### src/rtl/alu_pkg.sv
// rtl/alu_pkg.sv - ALU control opcodes and execute-stage FSM encodings
package alu_pkg;

    typedef enum logic [3:0] {
        ALU_AND = 4'b0000,
        ALU_OR  = 4'b0001,
        ALU_ADD = 4'b0010,
        ALU_SLL = 4'b0011,
        ALU_SRL = 4'b0100,
        ALU_SUB = 4'b0110,
        ALU_SLT = 4'b0111
    } alu_op_e;

    typedef enum logic [1:0] {
        ST_IDLE  = 2'd0,
        ST_SHIFT = 2'd1,
        ST_HOLD  = 2'd2
    } alu_state_e;

endpackage

### src/rtl/alu_core.sv
// rtl/alu_core.sv - single-cycle combinational ALU datapath with zero detect
module alu_core
    import alu_pkg::*;
#(
    parameter int WIDTH = 32
) (
    input  logic [3:0]       op,
    input  logic [WIDTH-1:0] a,
    input  logic [WIDTH-1:0] b,
    output logic [WIDTH-1:0] y,
    output logic             zero
);

    always_comb begin
        y = a + b;
        case (op)
            ALU_AND: y = a & b;
            ALU_OR:  y = a | b;
            ALU_SUB: y = a - b;
            ALU_SLT: y = {{(WIDTH-1){1'b0}}, ($signed(a) < $signed(b))};
            // Shift codes are sequenced by alu_exec; unlisted codes fall back to ADD.
            default: y = a + b;
        endcase
    end

    assign zero = (y == '0);

endmodule

### src/rtl/alu_exec.sv
// rtl/alu_exec.sv - ALU execute stage with valid/ready handshakes and a bit-serial shifter
module alu_exec
    import alu_pkg::*;
#(
    parameter int WIDTH = 32
) (
    input  logic             clk,
    input  logic             rst_n,
    input  logic             inValid,
    output logic             inReady,
    input  logic [3:0]       aluCtl,
    input  logic [WIDTH-1:0] srcA,
    input  logic [WIDTH-1:0] srcB,
    output logic             outValid,
    input  logic             outReady,
    output logic [WIDTH-1:0] result,
    output logic             zero
);

    localparam int SHW = (WIDTH > 1) ? $clog2(WIDTH) : 1;

    alu_state_e       state_q, state_d;
    logic [WIDTH-1:0] result_q, result_d;
    logic             zero_q, zero_d;
    logic [SHW-1:0]   cnt_q, cnt_d;
    logic             left_q, left_d;

    logic [WIDTH-1:0] core_y;
    logic             core_zero;
    logic             ready_st;
    logic             accept;
    logic             is_shift;
    logic [SHW-1:0]   amt;
    logic [WIDTH-1:0] shifted;

    alu_core #(.WIDTH(WIDTH)) u_core (
        .op   (aluCtl),
        .a    (srcA),
        .b    (srcB),
        .y    (core_y),
        .zero (core_zero)
    );

    assign is_shift = (aluCtl == ALU_SLL) || (aluCtl == ALU_SRL);
    assign amt      = srcB[SHW-1:0];
    // result_q doubles as the shift register while in SHIFT; outValid is low there.
    assign shifted  = left_q ? (result_q << 1) : (result_q >> 1);

    always_comb begin
        state_d  = state_q;
        result_d = result_q;
        zero_d   = zero_q;
        cnt_d    = cnt_q;
        left_d   = left_q;
        ready_st = 1'b0;

        case (state_q)
            ST_IDLE: ready_st = 1'b1;
            ST_HOLD: ready_st = outReady;
            default: ready_st = 1'b0;
        endcase

        accept = inValid && ready_st;

        case (state_q)
            ST_SHIFT: begin
                result_d = shifted;
                cnt_d    = cnt_q - SHW'(1);
                if (cnt_q == SHW'(1)) begin
                    state_d = ST_HOLD;
                    zero_d  = (shifted == '0);
                end
            end
            ST_HOLD: begin
                if (outReady) begin
                    state_d = ST_IDLE;
                end
            end
            default: ;
        endcase

        // A new accept overrides the HOLD->IDLE return so ops can issue back to back.
        if (accept) begin
            if (is_shift && (amt != '0)) begin
                result_d = srcA;
                cnt_d    = amt;
                left_d   = (aluCtl == ALU_SLL);
                state_d  = ST_SHIFT;
            end else if (is_shift) begin
                result_d = srcA;
                zero_d   = (srcA == '0);
                state_d  = ST_HOLD;
            end else begin
                result_d = core_y;
                zero_d   = core_zero;
                state_d  = ST_HOLD;
            end
        end
    end

    always_ff @(posedge clk or negedge rst_n) begin
        if (!rst_n) begin
            state_q  <= ST_IDLE;
            result_q <= '0;
            zero_q   <= 1'b0;
            cnt_q    <= '0;
            left_q   <= 1'b0;
        end else begin
            state_q  <= state_d;
            result_q <= result_d;
            zero_q   <= zero_d;
            cnt_q    <= cnt_d;
            left_q   <= left_d;
        end
    end

    assign inReady  = ready_st && rst_n;
    assign outValid = (state_q == ST_HOLD);
    assign result   = result_q;
    assign zero     = zero_q;

endmodule
### config.mk
export PLATFORM = ihp-sg13g2
export DESIGN_NAME = alu_exec
export DESIGN_NICKNAME = d
export VERILOG_FILES = /design/src/rtl/alu_pkg.sv /design/src/rtl/alu_core.sv /design/src/rtl/alu_exec.sv
export SDC_FILE = /design/constraint.sdc
export NUM_CORES = 1
export LEC_CHECK = 0
export BUFFER_PORTS_ARGS = -buffer_cell sg13g2_buf_4
export CORE_UTILIZATION = 56
export CTS_CLUSTER_DIAMETER = 200
export DETAILED_ROUTE_END_ITERATION = 8
export PLACE_DENSITY_LB_ADDON = 0.05
export SLEW_MARGIN = 20
export SYNTH_ARGS = -nofsm -noshare
export SYNTH_HDL_FRONTEND = slang
export SYNTH_SLANG_ARGS = --single-unit
### constraint.sdc
create_clock -name clk -period 3 [get_ports clk]
set_input_delay 0.6 -clock clk [delete_from_list [all_inputs] [get_ports clk]]
set_output_delay 0.6 -clock clk [all_outputs]
set_load 0.05 [all_outputs]
==> results.md, run 1 <==
* Pwr per Cell Area at 245.5 mW/mm^2
* Tot GR Track Use at 13.35%
* Largest net degree at the start of global routing at 9
* Root buf cell: buf_8
* CTS Buf Count at 9
* DRC at 0
* Max Cap Viol at 0
* Critical Path AT at 2.87 ns
* Crit share post-route at 93.60%
* Ant diodes at 0
* Clk sinks at 41
* Drt first-iter violations at ~860
* Synth Instances at 1,311
* Final Hold Viols at 0
* Reg2reg start: state_q[0]
* CP Capture Point: zero
* Die height at 194.1 um
* Post-route cell area at 0.01591 mm^2
* Worst R2R Path Depth at 11
* Synthesized area at 0.01417 mm^2
* Rel. slew slack at 77.71%
* Post-DP HPWL at 31,530 um
* RSZ-0062 raised after global routing: no
* DP Area at 0.01564 mm^2
* Hold Slack at 0.3535 ns
* Initial antenna violation count at 0
* Flop2flop setup slack at around 1.1 ns
* Worst setup EP type: flip-flop
* Crit path launch type: primary input
* Post-Syn Nets at 1,383
* Mapped Avg Cell Area at 10.81 um^2
* Hold Path Class: reg2reg
* DRT Pass-1 Iters at 5
* Worst R2R End: zero
* Peak supply drop at about 0.0041 V
* Die area at 0.03767 mm^2
* Peak fanout along the critical path at 8
* Ys Warns at 1
* Starting density of the core at roughly 58%
* FP Rows at between 40 and 50
* CTS tree: built
* DR vias/cell at roughly 6.8
* Wire length of the first global-routing pass at 59,450 um
* PortBufs at 106
* Yosys reg bits at slightly above 40
* Main flop type after synthesis: dfrbpq_1
* Die W at 194.1 um
* Layout cell share with drive strength beyond 1 at 9.315%
* Congestion Overflow GR at 0
* Worst Setup SP: srcB[2]
* Status: completed
* Filler cells at 1,458
* Final Setup Violations at 0
* Number of H-tree levels at 3
* Synth-to-Final Area Change at 12.30%
* Post-DRT Antenna Nets at 0
* Clk_skew at 0.003103 ns
* Minimum clock period at 2.808 ns
* Fmax at 0.3561 GHz
* Ports at 107
* Clock transition at the registers of the reported paths at 0.03 ns
* Synth unique cells at 35
* N_taps at 0
* Maximum clock path buffer count at 2
* Crit Path Class: in2reg
* Worst Tran Pin Value at 0.5590 ns
* Post-Route WL at around 38,000 um
* Worst hold start: cnt_q[0]
* Max-fanout violation count at 0
* Max Transition Viols Final at 0
* Hold Buf Count CTS at 0
* Sequential area share after synthesis at 14.17%
* Routability Congestion at 0.5334
* Drt wl/cell at roughly 26 um
* Clock latency at the later pin of the worst-skew pair at 0.17 ns
* Vias in the first global route at 9,378
* Via count at 9,929
* Core area at 0.02455 mm^2
* Worst Path Required at 3.06 ns
* Nets at 1,527
* Pleak at roughly 600 nW
==> worst min path at each step <==
stage | endpoint | slack, ns | cells past startpoint
2_1_floorplan | cnt_q[4] | 0.32 | 2
3_3_place_gp | cnt_q[4] | 0.35 | 2
3_5_place_dp | cnt_q[4] | 0.35 | 2
4_1_cts | cnt_q[4] | 0.36 | 2
5_1_grt | cnt_q[0] | 0.38 | 2
6_report | cnt_q[0] | 0.35 | 2
==> metrics by stage <==
stage	util (%)	setup WS [ns]	total power, mW	TNS (ns)	std cells
finish	64.83	0.1919	3.908	0	1460
global route	64.83	0.009645	4.157	0	1460
CTS	64.74	0.1463	3.889	0	1459
detailed placement	63.72	-0.02359	3.500	-0.02359	1443
global placement	63.72	0.01465	3.480	0	1443
floorplan	-	0.2598	2.771	0	1311
==> logic make-up after synthesis <==
logic type	synth area share (%)
buffers and inverters	10.62
AND/OR/NAND/NOR	38.70
AO/OA/AOI/OAI	27.85
multiplexers	1.805
XOR/XNOR	6.863
flip-flops	14.17
==> report_power, final <==
part	switching [mW]	internal, mW	total [mW]
Clock	0.145	0.227	0.372
Combinational	1.35	0.843	2.20
Sequential	0.223	1.12	1.34
Total	1.72	2.19	3.91
==> worst max-delay path, cell delays in order <==
cell and delay, ns:
buf_4 0.08, buf_1 0.12, nor2_1 0.07, or4_2 0.21, nand4_1 0.09, buf_1 0.12, a22oi_1 0.09, a221oi_1 0.15
buf_2 0.16, a21o_1 0.15, a221oi_1 0.08, or3_1 0.22, xor2_1 0.13, a221oi_1 0.17, nand4_1 0.20, nor4_2 0.12
or2_1 0.09
==> what timing repair did <==
action                     CTS  global route
setup endpoints to repair    0             1
gates resized for setup      0             2
setup buffers                0             1
==> metal layers <==
layer	wire length, um	track usage [%]	vias to the layer above
Metal1	-	-	4911
Metal2	17990	32.24	4604
Metal3	17660	21.88	410
Metal4	2325	0.3074	4
Metal5	18	0	-
==> final cells by class <==
| cell class | instances | area, um^2 | share of cell area (%) |
|---|---|---|---|
| multi-input cells | 1091 | 10670 | 67.04 |
| repair buffers | 274 | 2780 | 17.47 |
| flip-flops and latches | 41 | 2009 | 12.62 |
| clock buffers | 9 | 212.3 | 1.334 |
| inverters | 38 | 206.8 | 1.300 |
| clock inverters | 7 | 38.10 | 0.2394 |
==> registers in the layout (all words and copies together), names as in the netlist <==
name,count
zero,1
cnt_q,5
state_q,2
result,32
left_q,1
==> cells in the mapped netlist, types with 7 or more instances <==
library cell	count	area [um^2]
o21ai_1	190	1724
nand2_1	158	1147
a21oi_1	125	1134
buf_1	104	754.8
nor2_1	78	566.1
and2_1	59	535.2
xnor2_1	50	725.8
nand2b_1	49	444.5
nor3_1	49	444.5
nor2b_1	48	435.5
nand3_1	44	399.2
a221oi_1	42	609.6
dfrbpq_1	41	2009
inv_1	38	206.8
nor4_1	35	381.0
a21o_1	24	304.8
nand4_1	24	261.3
buf_2	18	163.3
or2_1	18	163.3
xor2_1	17	246.8
a22oi_1	16	173.6
and3_1	13	165.1
mux2_1	13	235.9
buf_4	10	145.2
nand3b_1	10	127.0
or3_1	9	114.3
buf_8	8	188.7
and4_1	7	101.6
==> layout by cell type (no fill, tap or decap) <==
cell | netlist | final
o21ai_1 | 190 | 190
nand2_1 | 158 | 158
buf_1 | 104 | 156
a21oi_1 | 125 | 125
buf_4 | 10 | 106
nor2_1 | 78 | 78
and2_1 | 59 | 59
xnor2_1 | 50 | 50
nand2b_1 | 49 | 49
nor3_1 | 49 | 49
nor2b_1 | 48 | 48
inv_1 | 38 | 45
nand3_1 | 44 | 44
a221oi_1 | 42 | 42
dfrbpq_1 | 41 | 41
nor4_1 | 35 | 34
nand4_1 | 24 | 24
a21o_1 | 24 | 24
or2_1 | 18 | 18
xor2_1 | 17 | 17
a22oi_1 | 16 | 16
mux2_1 | 13 | 13
and3_1 | 13 | 13
buf_2 | 18 | 12
nand3b_1 | 10 | 10
or3_1 | 9 | 9
buf_8 | 8 | 9
and4_1 | 7 | 7
or4_1 | 5 | 5
nor4_2 | 3 | 4
nand2b_2 | 2 | 2
or4_2 | 1 | 1
or3_2 | 1 | 1
mux2_2 | 1 | 1
No activity file was read; power rests on OpenSTA's default activity.
==> inputs of run 2 (changes only) <==
--- a/config.mk
+++ b/config.mk
@@ -5,6 +5,7 @@
 export SDC_FILE = /design/constraint.sdc
 export NUM_CORES = 1
 export LEC_CHECK = 0
+export ABC_AREA = 1
 export BUFFER_PORTS_ARGS = -buffer_cell sg13g2_buf_4
 export CORE_UTILIZATION = 56
 export CTS_CLUSTER_DIAMETER = 200
==> run 2 against run 1 <==
Net effect:
- the flow now finishes with violations (setup timing)
- cell count rose by 4.4%
- first-iteration DRC count shrank 19%
- sequential share of layout area increased by 0.55 points
- area after synthesis down 17%
- count of clock-buffer cells in the layout unchanged
- non-clock buffer count grew 71
- clock skew grew 0.0028 ns
==> results.md, run 2 <==
* FP Rows at 37 (-9.8%)
* Reg2reg start: state_q[1]
* Sequential area share after synthesis at 17.10% (+2.9 points)
* Cell mode on critical path: nand2_2
* DR vias/cell at 5.797 (-15%)
* Critical Path AT at 3.14 ns (+0.27 ns)
* Final Hold Viols at 0 (unchanged)
* Congestion Overflow GR at 0 (unchanged)
* Failing checks: setup timing
* Synthesized area at 0.01175 mm^2 (-17%)
* Max Cap Viol at 0 (unchanged)
* Synth Instances at 1,207 (-7.9%)
* Largest area contributor in the netlist: dfrbpq_1
* Post-route cell area at 0.01525 mm^2 (-4.2%)
* Die area at 0.03234 mm^2 (-14%)
* Post-Syn Nets at 1,279 (-7.5%)
* Hold Buf Count CTS at 0 (unchanged)
* Total power at 3.401 mW (-13%)
* Tot GR Track Use at 13.21% (-0.14 points)
* DP Area at 0.01428 mm^2 (-8.7%)
* Status: complete, but fails checks
* Wire length of the first global-routing pass at 50,350 um (-15%)
* CP peak stage delay at 0.13 ns (-0.09 ns)
* DRT Pass-1 Iters at 7 (+2)
* Largest net degree at the start of global routing at 9 (unchanged)
* Worst setup EP type: flip-flop
* Max Transition Viols Final at 0 (unchanged)
* Peak supply drop at 0.004209 V (+3.2%)
* Ys Warns at 1 (unchanged)
* Peak fanout along the critical path at 5 (-3)
* Hold Slack at 0.3258 ns (-0.02767 ns)
* Clock transition at the registers of the reported paths at 0.03 ns (about the same)
* Drt first-iter violations at 696 (-19%)
* Die height at 179.8 um (-7.3%)
* Worst Path Required at 3.05 ns (about the same)
* Yosys reg bits at 41 (unchanged)
* Clk sinks at 41 (unchanged)
* Root buf cell: buf_8
* Crit Path Class: in2reg
* Clock latency at the later pin of the worst-skew pair at 0.18 ns (about the same)
* Core Util, Final at 75.48% (+11 points)
* Area share of the largest cell type after synthesis at 17.10% (+2.9 points)
* Clk_skew at 0.005934 ns (+0.002832 ns)
* Starting density of the core at 58.13% (+0.41 points)
* CTS tree: built
* Setup WS pre-CTS at -0.2276 ns (-0.2040 ns)
* Core area at 0.02021 mm^2 (-18%)
* Count leader, synth: nand2_1
* N_taps at 0 (unchanged)
* Fmax at 0.3240 GHz (-9.0%)
* Pleak at 387.0 nW (-36%)
* Rel. slew slack at 84.20% (+6.5 points)
* Maximum clock path buffer count at 2 (unchanged)
* Synth area leaders: dfrbpq_1 17%, nand2_1 13%, a21oi_1 11%
* Post-Route WL at 32,590 um (-14%)
* Pwr per Cell Area at 223.0 mW/mm^2 (-9.2%)
* Critical-path top delay cell: nand3_1
* Leading cell types in the layout, fill and taps excluded: 219 x buf_1, 179 x inv_1, 177 x nand2_1, 165 x nor2_1, 129 x a21oi_1
* Flop2flop setup slack at 1.27 ns (+0.19 ns)
* RSZ-0062 raised after global routing: yes
* Nets at 1,591 (+4.2%)
* Number of H-tree levels at 3 (unchanged)
* Post-DRT Antenna Nets at 0 (unchanged)
* Ant diodes at 0 (unchanged)
* Routability Congestion at 0.4919 (-7.8%)
* Max-fanout violation count at 0 (unchanged)
* Worst Setup SP: srcA[1]
* Crit path launch type: primary input
* Synth unique cells at 33 (-5.7%)
* Final Setup Violations at 2 (+2)
* Drt wl/cell at 21.39 um (-18%)
* Via count at 8,835 (-11%)
* Crit share post-route at 102.9% (+9.3 points)
* Hold Path Class: reg2reg
* CTS Buf Count at 9 (unchanged)
* Area occupied by multi-input gates at 0.008542 mm^2 (-20%)
* Setup ws final at -0.08634 ns (-0.2783 ns)
* Most common cell after layout, fill and taps aside: buf_1
* Initial antenna violation count at 0 (unchanged)
* Ports at 107 (unchanged)
* PortBufs at 106 (unchanged)
* Filler cells at 1,095 (-25%)
* Mapped Avg Cell Area at 9.732 um^2 (-10%)
* Main flop type after synthesis: dfrbpq_1
* Die W at 179.8 um (-7.3%)
* Worst Tran Pin Value at 0.3962 ns (-0.1627 ns)
* DRC at 0 (unchanged)
* Minimum clock period at 3.086 ns (+0.2783 ns)
* Reg area at 0.002009 mm^2 (unchanged)
* Layout cell share with drive strength beyond 1 at 19.23% (+9.9 points)
* Top post-synthesis cells by count: 216 x nand2_1, 174 x inv_1, 171 x nor2_1
* Post-DP HPWL at 26,180 um (-17%)
* Largest register FFs at 32 (unchanged)
* Vias in the first global route at 8,305 (-11%)
* Synth-to-Final Area Change at 29.84%
* Worst hold start: result[31]
-- run 2: worst paths after layout --
check	endpoint	cells past startpoint
setup / recovery	zero	32
hold / removal	result[31]	2
setup reg to reg	result[10]	9
hold reg to reg	result[31]	2
max in group asynchronous	zero	4
min in group asynchronous	result[9]	1
-- run 2: power breakdown --
part	switching (mW)	total [mW]	internal, mW
sequential	0.142	1.19	1.05
combinational	1.14	1.82	0.683
clock	0.155	0.383	0.227
total	1.44	3.40	1.96
-- run 2: cells by family after synthesis --
logic type             Yosys count  share of synthesized area, %
flip-flops                      41                         17.10
buffers and inverters          226                         12.25
XOR/XNOR                        22                         2.719
AND/OR/NAND/NOR                633                         45.00
AO/OA/AOI/OAI                  284                         22.78
multiplexers                     1                        0.1545
-- run 2: per-stage QoR --
stage                     setup TNS (ns)  cells
final                           -0.09826   1524
after global routing              -1.192   1524
after CTS                      -0.006037   1504
after detailed placement         -0.8495   1461
after global placement           -0.4068   1461
after floorplan                        0   1207
-- run 2: routing by layer --
metal	part of all wire, %	GRT usage (%)	up-vias	wire length [um]
Metal3	42	20.64	367	13850
Metal1	-	-	4561	-
Metal5	0.018	0	-	6
Metal2	50	32.59	3905	16150
Metal4	7.9	0.9367	2	2582
-- run 2: layout make-up --
cell class              instances  share of cell area, %
clock buffers                   9                  1.392
inverters                     182                  6.733
clock inverters                 7                 0.2498
flip-flops and latches         41                  13.17
multi-input cells             940                  56.01
repair buffers                345                  22.45
-- run 2: what timing repair did --
item / in CTS / in global routing
gates resized for setup: 18 / 61
pin swaps: 14 / 40
gates cloned: 0 / 0
endpoints found under the setup margin: 1 / 11
setup buffers: 27 / 24
-- run 2: critical path, delay by kind of cell --
kind | cells | cell delay [ns]
buf+inv | 4 | 0.32
compound gates | 5 | 0.36
simple gates | 23 | 1.85
==> inputs of run 3 (changes only) <==
--- a/config.mk
+++ b/config.mk
@@ -11,6 +11,7 @@
 export CTS_CLUSTER_DIAMETER = 200
 export DETAILED_ROUTE_END_ITERATION = 8
 export PLACE_DENSITY_LB_ADDON = 0.05
+export REMOVE_ABC_BUFFERS = 1
 export SLEW_MARGIN = 20
 export SYNTH_ARGS = -nofsm -noshare
 export SYNTH_HDL_FRONTEND = slang
==> run 3 against run 2 <==
Net effect:
- the flow still finishes with violations (setup timing)
- global-route usage up 0.20 points
- non-clock buffer count up 16
- total power down 0.89%
- design area up 0.39%
- critical path depth up 3
- first-iteration DRC count up 3.0%
- clock power about the same
- sequential share of layout area down 0.052 points
- setup slack better by 0.022 ns
- wire length down 1.0%
- utilization up 0.30 points
- combinational power about the same
- largest power group unchanged
==> results.md, run 3 (synthesis results as in run 2) <==
* Status: complete, but fails checks
* Failing checks: setup timing
* Max Transition Viols Final at 0 (unchanged)
* Peak supply drop at 0.005040 V (+20%)
* Hold Slack at 0.3323 ns (+0.006499 ns)
* CTS Buf Count at 9 (unchanged)
* Rel. slew slack at 79.63% (-4.6 points)
* Number of H-tree levels at 3 (unchanged)
* GR Util Metal4 at 0.5312% (-0.41 points)
* Clk sinks at 41 (unchanged)
* Post-DRT Antenna Nets at 0 (unchanged)
* Leading cell types in the layout, fill and taps excluded: 247 x buf_1, 191 x nand2_1, 181 x inv_1, 166 x nor2_1, 130 x a21oi_1
* Layout cell share with drive strength beyond 1 at 17.01% (-2.2 points)
* Pleak at 379.8 nW (-1.9%)
* Max-fanout violation count at 0 (unchanged)
* Max Cap Viol at 0 (unchanged)
* Top Usage Layer GRT: Metal2
* Nets at 1,607 (+1.0%)
* DP Cell Count at 1,468 (+0.48%)
* PortBufs at 106 (unchanged)
* Hold Path Class: reg2reg
* Worst hold start: result[31]
* Die area at 0.03234 mm^2 (unchanged)
* CTS tree: built
* Filler cells at 1,102 (+0.64%)
* Vias in the first global route at 8,497 (+2.3%)
* Reg2reg start: left_q
* Synth-to-Final Area Change at 30.35%
* Clock transition at the registers of the reported paths at 0.03 ns (about the same)
* Root buf cell: buf_8
* Post-route cell area at 0.01531 mm^2 (+0.39%)
* Worst R2R End: zero
* Die W at 179.8 um (unchanged)
* Starting density of the core at 58.13% (unchanged)
* Clock latency at the later pin of the worst-skew pair at 0.17 ns (about the same)
* Core Util, Final at 75.77% (+0.30 points)
* Setup ws final at -0.06445 ns (+0.02189 ns)
* Clk_skew at 0.002916 ns (-0.003019 ns)
* CP peak stage delay at 0.12 ns (about the same)
* RSZ-0062 raised after global routing: yes
* Ports at 107 (unchanged)
* DP Area at 0.01432 mm^2 (+0.22%)
* Pwr per Cell Area at 220.1 mW/mm^2 (-1.3%)
* Buf+Inv Stages, Crit Path at 28 (+24)
* Worst R2R Path Depth at 12 (+3)
* Tot GR Track Use at 13.41% (+0.20 points)
* Clk pwr share at 11.4% (+0.2 points)
* Post-Route WL at 32,250 um (-1.0%)
* Crit Path Class: in2reg
* Area occupied by multi-input gates at 0.008479 mm^2 (-0.74%)
* FP Rows at 37 (unchanged)
* Setup_tns at -0.1253 ns (-0.02699 ns)
* Minimum clock period at 3.064 ns (-0.02189 ns)
* Switching Fraction at 42.01% (-0.26 points)
* Critical Path AT at 3.12 ns (-0.02 ns)
* Via count at 8,889 (+0.61%)
* Congestion Overflow GR at 0 (unchanged)
* Ant diodes at 0 (unchanged)
* Critical-path top delay cell: o21ai_1
* Flop2flop setup slack at 1.10 ns (-0.17 ns)
* Initial antenna violation count at 0 (unchanged)
* Worst path depth at 35 (+9.4%)
* Metal2 Usage GRT at 33.73% (+1.1 points)
* Core area at 0.02021 mm^2 (unchanged)
* Crit-path leading delay family: buffers and inverters
* DRC at 0 (unchanged)
* Peak fanout along the critical path at 3 (-2)
* Routability Congestion at 0.4908 (-0.22%)
* Cell mode on critical path: buf_1
* N_taps at 0 (unchanged)
* Largest net degree at the start of global routing at 9 (unchanged)
* Final Setup Violations at 2 (unchanged)
* Reg area at 0.002009 mm^2 (unchanged)
* Fmax at 0.3263 GHz (+0.71%)
* Worst setup EP type: flip-flop
* Global Route Metal3 Usage at 20.76% (+0.12 points)
* Die height at 179.8 um (unchanged)
* Layout Cells excl Fill at 1,540 (+1.0%)
* Wire length of the first global-routing pass at 51,180 um (+1.6%)
* Total power at 3.371 mW (-0.89%)
* Worst Tran Pin Value at 0.5108 ns (+0.1145 ns)
* Comb power frac at 53.3% (-0.4 points)
* Reg power frac at 35.3% (+0.2 points)
* Crit path launch type: primary input
* Most common cell after layout, fill and taps aside: buf_1
* Worst Path Required at 3.05 ns (about the same)
* Drt wl/cell at 20.94 um (-2.1%)
* Crit share post-route at 102.1% (-0.73 points)
* DR vias/cell at 5.772 (-0.43%)
* Drt first-iter violations at 717 (+3.0%)
* Final Hold Viols at 0 (unchanged)
* Worst Setup SP: srcB[0]
* Largest register FFs at 32 (unchanged)
* Switching power at 1.416 mW (-1.5%)
* DRT Pass-1 Iters at 5 (-2)
* Post-DP HPWL at 25,790 um (-1.5%)
* Power Internal at 1.954 mW (-0.44%)
* Setup WS pre-CTS at -0.2672 ns (-0.03959 ns)
* CP Capture Point: result[0]
* Maximum clock path buffer count at 2 (unchanged)
-- run 3: metal layers --
metal / vias up / part of all wire, % / wire (um)
Metal1: 4597 / - / -
Metal2: 3924 / 50 / 16090
Metal5: - / 0.21 / 67
Metal4: 7 / 7.4 / 2390
Metal3: 361 / 42 / 13700
-- run 3: area by class of cell --
class / instances / area share (%)
inverter: 182 / 6.802
timing repair buffer: 361 / 23.07
clock buffer: 9 / 1.386
sequential: 41 / 13.12
multi-input combinational: 940 / 55.37
clock inverter: 7 / 0.2488
-- run 3: what timing repair did --
item	4_1_cts	5_1_grt
endpoints found under the hold margin	0	0
setup buffers	57	12
resized for setup	24	33
hold buffers	0	0
endpoints found under the setup margin	1	11
pin swaps	22	32
-- run 3: worst min path at each step --
stage	to	slack, ns	cells past startpoint
2_1_floorplan	state_q[1]	0.30	2
3_3_place_gp	result[1]	0.32	2
3_5_place_dp	state_q[1]	0.32	2
4_1_cts	state_q[1]	0.33	2
5_1_grt	state_q[0]	0.35	2
6_report	result[31]	0.33	2
-- run 3: power by group through the flow --
| stage | logic [mW] | registers [mW] | clock network [mW] |
|---|---|---|---|
| after floorplan | 0.851 | 1.43 | 0 |
| after global placement | 1.68 | 1.20 | 0 |
| after detailed placement | 1.71 | 1.20 | 0 |
| after CTS | 1.75 | 1.19 | 0.387 |
| after global routing | 1.96 | 1.21 | 0.409 |
| final | 1.80 | 1.19 | 0.385 |
-- run 3: worst register-to-register path: stages, from the launching register on --
cell	delay (ns)
dfrbpq_1	0.19
buf_1	0.16
buf_1	0.19
buf_1	0.19
nand2_1	0.08
o21ai_1	0.05
inv_1	0.07
nor4_1	0.18
nand4_1	0.21
nor3_1	0.13
nand4_1	0.14
and3_1	0.12
a21oi_2	0.05
